### config.mk
export PLATFORM = asap7
export DESIGN_NAME = memory_arbiter
export DESIGN_NICKNAME = d
export VERILOG_FILES = /design/src/rtl/memory_arbiter.sv
export SDC_FILE = /design/constraint.sdc
export NUM_CORES = 1
export LEC_CHECK = 0
export BUFFER_PORTS_ARGS = -buffer_cell BUFx2_ASAP7_75t_R
export CORE_ASPECT_RATIO = 0.9
export CORE_UTILIZATION = 32
export CORNER = WC
export CTS_BUF_LIST = BUFx16f_ASAP7_75t_R
export DETAILED_ROUTE_END_ITERATION = 7
export PLACE_DENSITY = 0.95
export SLEW_MARGIN = 30
export SYNTH_ARGS = -nofsm -noshare
export SYNTH_HDL_FRONTEND = slang
export SYNTH_SLANG_ARGS = --single-unit
### constraint.sdc
# times in ps, capacitances in fF
create_clock -name CLK -period 780 [get_ports CLK]
set_clock_uncertainty 20 [all_clocks]
set_input_delay 0 -clock CLK [delete_from_list [all_inputs] [get_ports CLK]]
set_output_delay 0 -clock CLK [all_outputs]
set_load 10 [all_outputs]
### src/rtl/memory_arbiter.sv
// memory_arbiter: shares one single-ported RAM between the instruction-fetch
// port and the data port. Data requests normally win. A starvation counter
// caps how many data grants in a row can complete while a fetch is waiting.
// A grant lasts until the RAM reports ACCESS or the requester drops its
// request (abort). Every grant is followed by one IDLE cycle.
//
// state | meaning
// ------+---------------------------------------------------------------
// IDLE  | no grant; the only state in which arbitration happens
// IGNT  | instruction fetch owns the RAM until ACCESS or iREN drops
// DGNT  | data port owns the RAM until ACCESS or dREN|dWEN drops
module memory_arbiter #(
    parameter int STARVE_LIMIT = 4
) (
    input  logic        CLK,
    input  logic        nRST,
    input  logic        iREN,
    input  logic [31:0] iaddr,
    output logic        iwait,
    output logic [31:0] iload,
    input  logic        dREN,
    input  logic        dWEN,
    input  logic [31:0] daddr,
    input  logic [31:0] dstore,
    output logic        dwait,
    output logic [31:0] dload,
    output logic        ramREN,
    output logic        ramWEN,
    output logic [31:0] ramaddr,
    output logic [31:0] ramstore,
    input  logic [31:0] ramload,
    input  logic [1:0]  ramstate
);

    localparam logic [1:0] RAM_ACCESS = 2'd2;
    localparam logic [3:0] LIMIT      = 4'(STARVE_LIMIT);

    typedef enum logic [1:0] {
        IDLE = 2'd0,
        IGNT = 2'd1,
        DGNT = 2'd2
    } state_t;

    state_t     r_state;
    state_t     w_next_state;
    logic [3:0] r_scnt;
    logic       w_dreq;
    logic       w_access;

    assign w_dreq   = dREN | dWEN;
    // ERROR and BUSY both count as "not done"; the grant simply holds and retries.
    assign w_access = (ramstate == RAM_ACCESS);

    // State register.
    always_ff @(posedge CLK or negedge nRST) begin
        if (!nRST) begin
            r_state <= IDLE;
        end else begin
            r_state <= w_next_state;
        end
    end

    // Starvation counter: counts data completions that left a fetch waiting.
    always_ff @(posedge CLK or negedge nRST) begin
        if (!nRST) begin
            r_scnt <= 4'd0;
        end else if (w_access && (r_state == IGNT)) begin
            r_scnt <= 4'd0;
        end else if (w_access && (r_state == DGNT)) begin
            if (!iREN) begin
                r_scnt <= 4'd0;
            end else if (r_scnt < LIMIT) begin
                r_scnt <= r_scnt + 4'd1;
            end
        end
    end

    // Next-state: arbitrate in IDLE, hold a grant until completion or abort.
    always_comb begin
        w_next_state = r_state;
        case (r_state)
            IDLE: begin
                if (w_dreq && iREN && (r_scnt == LIMIT)) begin
                    w_next_state = IGNT;
                end else if (w_dreq) begin
                    w_next_state = DGNT;
                end else if (iREN) begin
                    w_next_state = IGNT;
                end
            end
            IGNT: begin
                if (w_access || !iREN) begin
                    w_next_state = IDLE;
                end
            end
            DGNT: begin
                if (w_access || !w_dreq) begin
                    w_next_state = IDLE;
                end
            end
            default: w_next_state = IDLE;
        endcase
    end

    // RAM drive and wait signals, combinational from state and inputs.
    always_comb begin
        ramREN   = 1'b0;
        ramWEN   = 1'b0;
        ramaddr  = 32'd0;
        ramstore = 32'd0;
        iwait    = iREN;
        dwait    = w_dreq;
        case (r_state)
            IGNT: begin
                ramREN  = 1'b1;
                ramaddr = iaddr;
                iwait   = iREN & ~w_access;
            end
            DGNT: begin
                // A simultaneous read+write request is treated as a write.
                ramREN   = dREN & ~dWEN;
                ramWEN   = dWEN;
                ramaddr  = daddr;
                ramstore = dstore;
                dwait    = w_dreq & ~w_access;
            end
            default: ;
        endcase
    end

    assign iload = ramload;
    assign dload = ramload;

endmodule

==> metrics.md, run 1 <==
| Metric | Value |
|---|---|
| Starting density of the core | `0.335` |
| Area after DPL | `27.3 sq um` |
| CTS root buf | `BUFx16f` |
| Tightest Hold Check Type | `in -> async` |
| Drt first pass iters | `3` |
| Wire per inst | `2.25 um` |
| Post-CTS Repair Setup Buffers | `0` |
| CTS resizes | `0` |
| H-tree depth | `1` |
| Critical-path cell list | `BUFx2 > AND2x2 > AO22x1 > BUFx2` |
| Max Fanout on Critical Path | `35` |
| Data arrival, critical path | `535 ps` |
| Static Leakage | `362 nW` |
| Worst path max stage delay | `125 ps` |
| Die height | `9.29 um` |
| Mapped Cells | `192` |
| Wl on M2 | `249 um` |
| FILL cells | `282` |
| Placed cells | `341` |
| Crit path buffers/inverters | `2` |
| DR vias | `2451` |
| Vias per cell | `6.43` |
| HPWL Detailed | `640 um` |
| Area growth from synthesis to layout | `63.9%` |
| Kind of cell adding the most delay to the critical path | `buffers and inverters` |
| Relative slew slack | `0.489` |
| Fin worst setup slack | `225 ps` |
| CTS Buffer Depth | `2` |
| Crit. End Element | `output port` |
| Die boundary width | `10.1 um` |
| Layout Cells excl Fill | `381` |
| Finished layout cell area | `31.0 sq um` |
| Worst setup SP type | `flop` |
| First-pass GRT wire length | `1.25 mm` |
| CP dominant cell by count | `BUFx2` |
| M3 Wirelength | `332 um` |
| Fraction of layout cells with a size suffix above 1 | `0.678` |
| Maxcap violations | `0` |
| Ys Warns | `1` |
| Total power | `0.238 mW` |
| FF-to-FF Start | `r_state[0]` |
| Final net count | `466` |
| Reg clk slew, reported paths | `10 ps` |
| Synth Cell Area | `18.9 sq um` |
| Peak VDD IR | `1.44 mV` |
| Final min period | `555 ps` |
| RSZ-0062 raised after global routing | `no` |
| Critical Path RT | `760 ps` |
| Fmax achieved | `1800 MHz` |
| Setup_tns | `0 ps` |
| Final Hold Vio Count | `0` |
| Reg-to-Reg End | `r_state[1]` |
| Vias in the first global route | `2442` |
| Least-Margin Pin Slew | `164 ps` |
| Setup violations, final | `0` |
| Sequential fraction of the synthesis area | `0.120` |
| Yosys reg bits | `6` |
| Overflow after GRT | `0` |
| Synth Area per Inst | `0.0985 sq um` |
| Slew Limit Fails | `0` |
| CTS Buf Count | `3` |
| Total GRT Usage | `0.104` |
| Final period util | `0.712` |
| Diodes inserted | `0` |
| Largest net degree at the start of global routing | `37` |
| Clock Latency Late Sink | `47 ps` |
| TritonCTS clock tree | `done` |
| DRC viols | `0` |
| IO Count | `267` |
| Clk sinks | `6` |
| CP Class | `reg -> out` |
| Pre-CTS setup slack | `285 ps` |
| CORE AREA | `56.5 sq um` |
| Post-synthesis cell type count | `22` |
| PortBufs | `170` |
| CP max-delay cell | `DFFASRHQNx1` |
| Routed Antenna Nets | `0` |
| M4 routed WL | `172 um` |
| Outcome | `completed` |
| FP Rows | `26` |
| Die ar. | `93.9 sq um` |
| Routability-driven placement congestion ratio | `0.599` |
| Initial DRC count | `84` |
| R2R Setup Slk | `311 ps` |
| Pwr Density | `7690 nW/um^2` |
| WL final | `856 um` |
| R2R cell count | `3` |
[stage by stage]
step                      hold WS, ps   util
after floorplan                 -48.2      -
after global placement          -20.6  0.484
after detailed placement        -19.7  0.484
after CTS                       0.442  0.549
after global routing             4.54  0.549
final                           0.366  0.549
[cells by family after synthesis]
| logic type | count (synthesis) | share of synthesized area |
|---|---|---|
| other cells | 1 | 0.00231 |
| simple gates | 52 | 0.246 |
| buf+inv | 89 | 0.331 |
| compound gates | 44 | 0.301 |
| flops | 6 | 0.120 |
[synth_stat cells]
cell	count	area, sq um
AND2x2	7	0.612
AND3x1	36	3.15
AND4x1	3	0.306
AND5x1	2	0.233
AO211x2	1	0.233
AO21x1	3	0.262
AO221x1	1	0.146
AO22x1	33	4.33
AO32x1	2	0.233
AOI21x1	1	0.117
AOI22x1	1	0.146
BUFx2	78	5.69
BUFx3	1	0.0875
DFFASRHQNx1	6	2.27
INVx1	9	0.394
INVx4	1	0.0875
NAND2x1	2	0.175
NOR2x1	1	0.0875
OA211x2	1	0.117
OA21x2	1	0.102
OR2x2	1	0.0875
TIEHIx1	1	0.0437
[where the power goes]
| part | switching [mW] | total [mW] | internal (mW) |
|---|---|---|---|
| sequential | 0.00367 | 0.0140 | 0.0103 |
| clock | 0.00434 | 0.0250 | 0.0207 |
| combinational | 0.147 | 0.199 | 0.0519 |
[worst max-delay path by stage]
| stage | start | endpoint | slack [ps] | cells after the start |
|---|---|---|---|---|
| after floorplan | r_state[1] | r_scnt[2] | 408 | 5 |
| after global placement | r_state[0] | ramaddr[23] | 303 | 4 |
| after detailed placement | r_state[0] | ramaddr[24] | 285 | 4 |
| after CTS | r_state[0] | ramaddr[24] | 234 | 4 |
| after global routing | r_state[0] | ramaddr[23] | 207 | 4 |
| final | r_state[0] | ramaddr[23] | 225 | 4 |
[worst min-delay path, stage by stage]
cell   delay (ps)
BUFx2          19
BUFx2          23
BUFx2          23
BUFx2          38
[state kept, by name (all words and copies together) (netlist names)]
register and cells:
r_scnt 4, r_state 2
[cells in the final DEF (no fill, tap or decap), types with 3 or more instances in the layout]
master and n:
AND3x1 36, BUFx2 208, INVx1 9, AND2x2 7, DFFASRHQNx1 6, AND4x1 3
AO22x1 33, TIEHIx1 6, BUFx16f 3, AO21x1 3
[cell type report]
cell class | instances | area (sq um) | share of cell area
Clock buffer | 3 | 0.962 | 0.0310
Inverter | 10 | 0.481 | 0.0155
Multi-Input combinational cell | 96 | 10.3 | 0.333
Sequential cell | 6 | 2.27 | 0.0734
Tap cell | 52 | 1.52 | 0.0489
Tie cell | 6 | 0.262 | 0.00847
Timing Repair Buffer | 208 | 15.2 | 0.489
[timing repair]
action                                  CTS  global route
hold buffers                             37             0
endpoints found under the hold margin    73             0
endpoints found under the setup margin    0             0
[metal layers]
metal,vias to the layer above,track usage,part of all wire
M1,888,-,-
M2,1086,0.199,0.29
M3,317,0.177,0.39
M4,160,0.0672,0.20
M5,0,0.0715,0.12
M6,0,0,0
M7,-,0,0
Power figures use the tool's default switching activity.
==> run 2: changes to the inputs <==
Settings changed: ABC_AREA from default to 1, CORE_UTILIZATION 32 to 28, PLACE_DENSITY 0.95 to 0.87.
Clock period 780 ps to 510 ps, I/O delays scaled along.
==> metrics.md, run 2 <==
| Metric | Value |
|---|---|
| Area growth from synthesis to layout | `58.5%` |
| CP Class | `reg -> out` |
| First-pass GRT wire length | `1.22 mm` |
| Max Fanout on Critical Path | `33` |
| Total power | `0.415 mW` |
| Kind of cell adding the most delay to the critical path | `buffers and inverters` |
| CTS resizes | `0` |
| Least-Margin Pin Slew | `166 ps` |
| Die height | `10.2 um` |
| Final core occ | `0.453` |
| Maxcap violations | `0` |
| Setup violations, final | `0` |
| Largest register by flop count | `r_scnt` |
| Cell taking the most area after synthesis | `BUFx2` |
| Fin worst setup slack | `52.4 ps` |
| Most frequent cells in the layout | `208 x BUFx2, 33 x AND3x1, 32 x AO22x1` |
| Diodes inserted | `0` |
| Outcome | `completed` |
| Reg clk slew, reported paths | `10 ps` |
| Crit path buffers/inverters | `3` |
| FF-to-FF Start | `r_state[1]` |
| Critical-path cell list | `INVx6 > NAND2x2 > INVx2 > AO22x1 > BUFx2` |
| DRC viols | `0` |
| Clk sinks | `6` |
| Worst setup SP type | `flop` |
| Vias in the first global route | `2628` |
| Wire per inst | `2.09 um` |
| Drt first pass iters | `2` |
| Worst path max stage delay | `142 ps` |
| Fmax achieved | `2190 MHz` |
| Pwr Density | `12400 nW/um^2` |
| Hold Startpoint | `iREN` |
| Reg-to-Reg End | `r_state[0]` |
| Tightest Hold Check Type | `in -> reg` |
| Routed Antenna Nets | `0` |
| Fraction of layout cells with a size suffix above 1 | `0.637` |
| Synth cell count leaders | `76 x BUFx2, 33 x AND3x1, 32 x AO22x1, 12 x INVx1, 12 x NOR2x1` |
| Critical Path RT | `490 ps` |
| H-tree depth | `1` |
| CTS Buf Count | `3` |
| CTS root buf | `BUFx16f` |
| Area after DPL | `29.8 sq um` |
| IO Count | `267` |
| Peak VDD IR | `3.08 mV` |
| Setup crit start | `r_state[1]` |
| Routability-driven placement congestion ratio | `0.546` |
| Post-synthesis cell type count | `24` |
| Commonest non-fill, non-tap cell in the layout | `BUFx2` |
| CTS Buffer Depth | `2` |
| Ys Warns | `1` |
| Largest net degree at the start of global routing | `35` |
| Layout Cells excl Fill | `413` |
| PortBufs | `170` |
| R2R cell count | `6` |
| FP Rows | `30` |
| WL final | `862 um` |
| Relative slew slack | `0.483` |
| Fin Hold WS | `1.92 ps` |
| Finished layout cell area | `33.5 sq um` |
| Synth area leaders | `BUFx2 26%, AO22x1 20%, AND3x1 14%` |
| CP max-delay cell | `DFFASRHQNx1` |
| Clock Latency Late Sink | `47 ps` |
| TritonCTS clock tree | `done` |
| Vias per cell | `6.26` |
| Crit. End Element | `output port` |
| RSZ-0062 raised after global routing | `no` |
| Setup_tns | `0 ps` |
| Starting density of the core | `0.286` |
| Data arrival, critical path | `438 ps` |
| Top_reg_cell synth | `DFFASRHQNx1` |
| Final Hold Vio Count | `0` |
| Synth Area per Inst | `0.0987 sq um` |
| Final period util | `0.897` |
| Mapped Cells | `214` |
| CORE AREA | `73.9 sq um` |
| Placed cells | `373` |
| WHS Endpoint | `r_state[0]` |
| Final min period | `458 ps` |
| Static Leakage | `396 nW` |
| Top-count cell post-synth | `BUFx2` |
| Die ar. | `114 sq um` |
| Sequential fraction of the synthesis area | `0.108` |
| Max reg flops | `4` |
| HPWL Detailed | `655 um` |
| Yosys top cell area share | `0.262` |
| Synth Cell Area | `21.1 sq um` |
| Final net count | `490` |
| Post-synth ARST share | `1.00` |
| DR vias | `2586` |
| Die boundary width | `11.2 um` |
| Total GRT Usage | `0.0838` |
| Pre-CTS setup slack | `99.4 ps` |
| Yosys reg bits | `6` |
| Slew Limit Fails | `0` |
| Overflow after GRT | `0` |
| Initial DRC count | `67` |
| R2R Setup Slk | `102 ps` |
| Biggest regs | `r_scnt: 4 flops, r_state: 2 flops` |
| Hold Crit Depth | `4` |
-- run 2: worst max-delay path by stage --
stage	cells after the start	endpoint
2_1_floorplan	6	ramaddr[10]
3_3_place_gp	6	r_state[0]
3_5_place_dp	5	r_state[0]
4_1_cts	5	ramaddr[10]
5_1_grt	5	ramaddr[18]
6_report	5	ramaddr[18]
-- run 2: repair_timing --
action / 4_1_cts / 5_1_grt
setup buffers: 0 / 0
hold buffers: 37 / 0
hold endpoints to repair: 71 / 0
-- run 2: routing by layer --
metal | GRT usage | routed length (um)
M7 | 0 | 0
M3 | 0.153 | 357
M5 | 0.0641 | 121
M6 | 0 | 0
M2 | 0.153 | 246
M4 | 0.0448 | 137
-- run 2: layout make-up --
class,instances,area [sq um]
Fill cell,388,40.4
Timing Repair Buffer,209,15.3
Multi-Input combinational cell,112,12.1
Sequential cell,6,2.27
Tap cell,60,1.75
Clock buffer,3,0.962
Inverter,17,0.889
Tie cell,6,0.262
-- run 2: where the power goes --
group | switching, mW | leakage, nW | internal [mW]
clock | 0.00652 | 21.2 | 0.0316
sequential | 0.00843 | 12.7 | 0.0155
combinational | 0.261 | 362 | 0.0918
total | 0.276 | 396 | 0.139
-- run 2: cell families (layout without fill, tap and decap cells) --
family / count (synthesis) / count (layout) / synth area share
simple gates: 65 / 65 / 0.291
compound gates: 45 / 45 / 0.266
other cells: 1 / 6 / 0.00207
buf+inv: 95 / 229 / 0.318
xor+xnor: 2 / 2 / 0.0152
flops: 6 / 6 / 0.108
-- run 2: worst register-to-register path: stages, from the launching register on --
cell	delay [ps]
DFFASRHQNx1	143
INVx6	27
BUFx3	75
NOR3x1	43
OAI21x1	30
NAND2x1	19
OAI21x1	19
==> run 3: changes to the inputs <==
Settings changed: CORE_UTILIZATION 28 to 34, PLACE_DENSITY 0.87 to 0.95.
Clock period 510 ps to 570 ps, I/O delays scaled along.
==> metrics.md, run 3 (synthesis gave the netlist of run 2 again) <==
| Metric | Value |
|---|---|
| Outcome | `completed` |
| Vias per cell | `6.36` |
| Placed cells | `366` |
| HPWL Detailed | `680 um` |
| CORE AREA | `60.2 sq um` |
| Setup violations, final | `0` |
| Maxcap violations | `0` |
| Relative slew slack | `0.474` |
| Final period util | `0.891` |
| Die ar. | `97.7 sq um` |
| FP Rows | `27` |
| Clk sinks | `6` |
| Routed Antenna Nets | `0` |
| Commonest non-fill, non-tap cell in the layout | `BUFx2` |
| RSZ-0062 raised after global routing | `no` |
| Final net count | `489` |
| CTS resizes | `0` |
| Layout Cells excl Fill | `406` |
| Largest net degree at the start of global routing | `36` |
| FILL cells | `321` |
| DRC viols | `0` |
| Data arrival, critical path | `488 ps` |
| Overflow after GRT | `0` |
| DR vias | `2582` |
| Total GRT Usage | `0.105` |
| Reg clk slew, reported paths | `10 ps` |
| Clock Latency Late Sink | `47 ps` |
| CTS root buf | `BUFx16f` |
| Total power | `0.369 mW` |
| Diodes inserted | `0` |
| Peak VDD IR | `2.27 mV` |
| Biggest regs | `r_scnt: 4 flops, r_state: 2 flops` |
| Wl on M2 | `259 um` |
| DR top layer | `M5` |
| M4 routed WL | `151 um` |
| Most frequent cells in the layout | `208 x BUFx2, 33 x AND3x1, 32 x AO22x1` |
| H-tree depth | `1` |
| Wire per inst | `2.19 um` |
| Drt first pass iters | `3` |
| TritonCTS clock tree | `done` |
| CTS Buffer Depth | `2` |
| First-pass GRT wire length | `1.28 mm` |
| Setup_tns | `0 ps` |
| Tightest Hold Check Type | `in -> reg` |
| Area growth from synthesis to layout | `57.2%` |
| Critical Path RT | `550 ps` |
| Fmax achieved | `1970 MHz` |
| Max Fanout on Critical Path | `35` |
| Starting density of the core | `0.351` |
| Static Leakage | `395 nW` |
| Max reg flops | `4` |
| WL final | `891 um` |
| CTS Buf Count | `3` |
| Initial DRC count | `66` |
| Vias in the first global route | `2484` |
| Critical-path cell list | `INVx6 > NAND2x2 > INVx2 > AO22x1 > BUFx2` |
| Worst setup SP type | `flop` |
| Cts hold-fix bufs | `37` |
| Die boundary width | `10.3 um` |
| Final Hold Vio Count | `0` |
| Post-CTS Repair Setup Buffers | `0` |
| Register Area | `2.27 sq um` |
| Least-Margin Pin Slew | `168 ps` |
| CP max-delay cell | `DFFASRHQNx1` |
| Largest register by flop count | `r_scnt` |
| Die height | `9.48 um` |
| Area of the multi-input gates | `12.1 sq um` |
| IO Count | `267` |
| Slew Limit Fails | `0` |
| Worst path max stage delay | `142 ps` |
| Final min period | `508 ps` |
| Crit. End Element | `output port` |
| Pwr Density | `11100 nW/um^2` |
| Fraction of layout cells with a size suffix above 1 | `0.636` |
| Routability-driven placement congestion ratio | `0.569` |
| PortBufs | `170` |
| M3 Wirelength | `362 um` |
| CP Class | `reg -> out` |
run 3: routing by layer:
metal	global-route usage	vias up
M1	-	931
M3	0.188	333
M2	0.197	1130
M5	0.0729	0
M6	0	0
M4	0.0607	188
M7	0	-
run 3: worst max-delay path, delay by kind of cell (launching register included):
family / cells / cell delay [ps]
compound gates: 1 / 55
buf+inv: 3 / 193
flops: 1 / 142
simple gates: 1 / 40
run 3: final timing paths:
path,startpoint,cells after the start,slack (ps),end
worst min-delay path,iREN,4,1,r_state[0]
worst min register to register,r_scnt[3],1,77,r_scnt[3]
worst max-delay path,r_state[1],5,62,ramaddr[30]
min in group asynchronous,nRST,5,21,r_scnt[0]
worst max register to register,r_state[1],7,140,r_scnt[2]
max in group asynchronous,nRST,5,494,r_state[1]
run 3: report_power, final:
group	leakage [nW]	internal, mW	switching [mW]	total, mW
Clock	21.2	0.0283	0.00555	0.0338
Combinational	361	0.0808	0.233	0.314
Sequential	12.7	0.0138	0.00730	0.0211
Total	395	0.123	0.246	0.369
run 3: area by class of cell:
class / instances / share of cell area
inverters: 17 / 0.0268
tie cells: 6 / 0.00790
multi-input cells: 112 / 0.364
repair buffers: 208 / 0.457
flip-flops and latches: 6 / 0.0685
clock buffers: 3 / 0.0290
well taps: 54 / 0.0474
run 3: stage by stage:
step                 util  worst slack (ps)  hold WS, ps  area, sq um
global placement    0.491               120        -21.8         29.6
detailed placement  0.491               114        -21.3         29.6
CTS                 0.551              62.3       0.0238         33.2
global route        0.551              40.7         3.76         33.2
floorplan               -               225        -48.2         21.3
finish              0.551              61.8         1.04         33.2
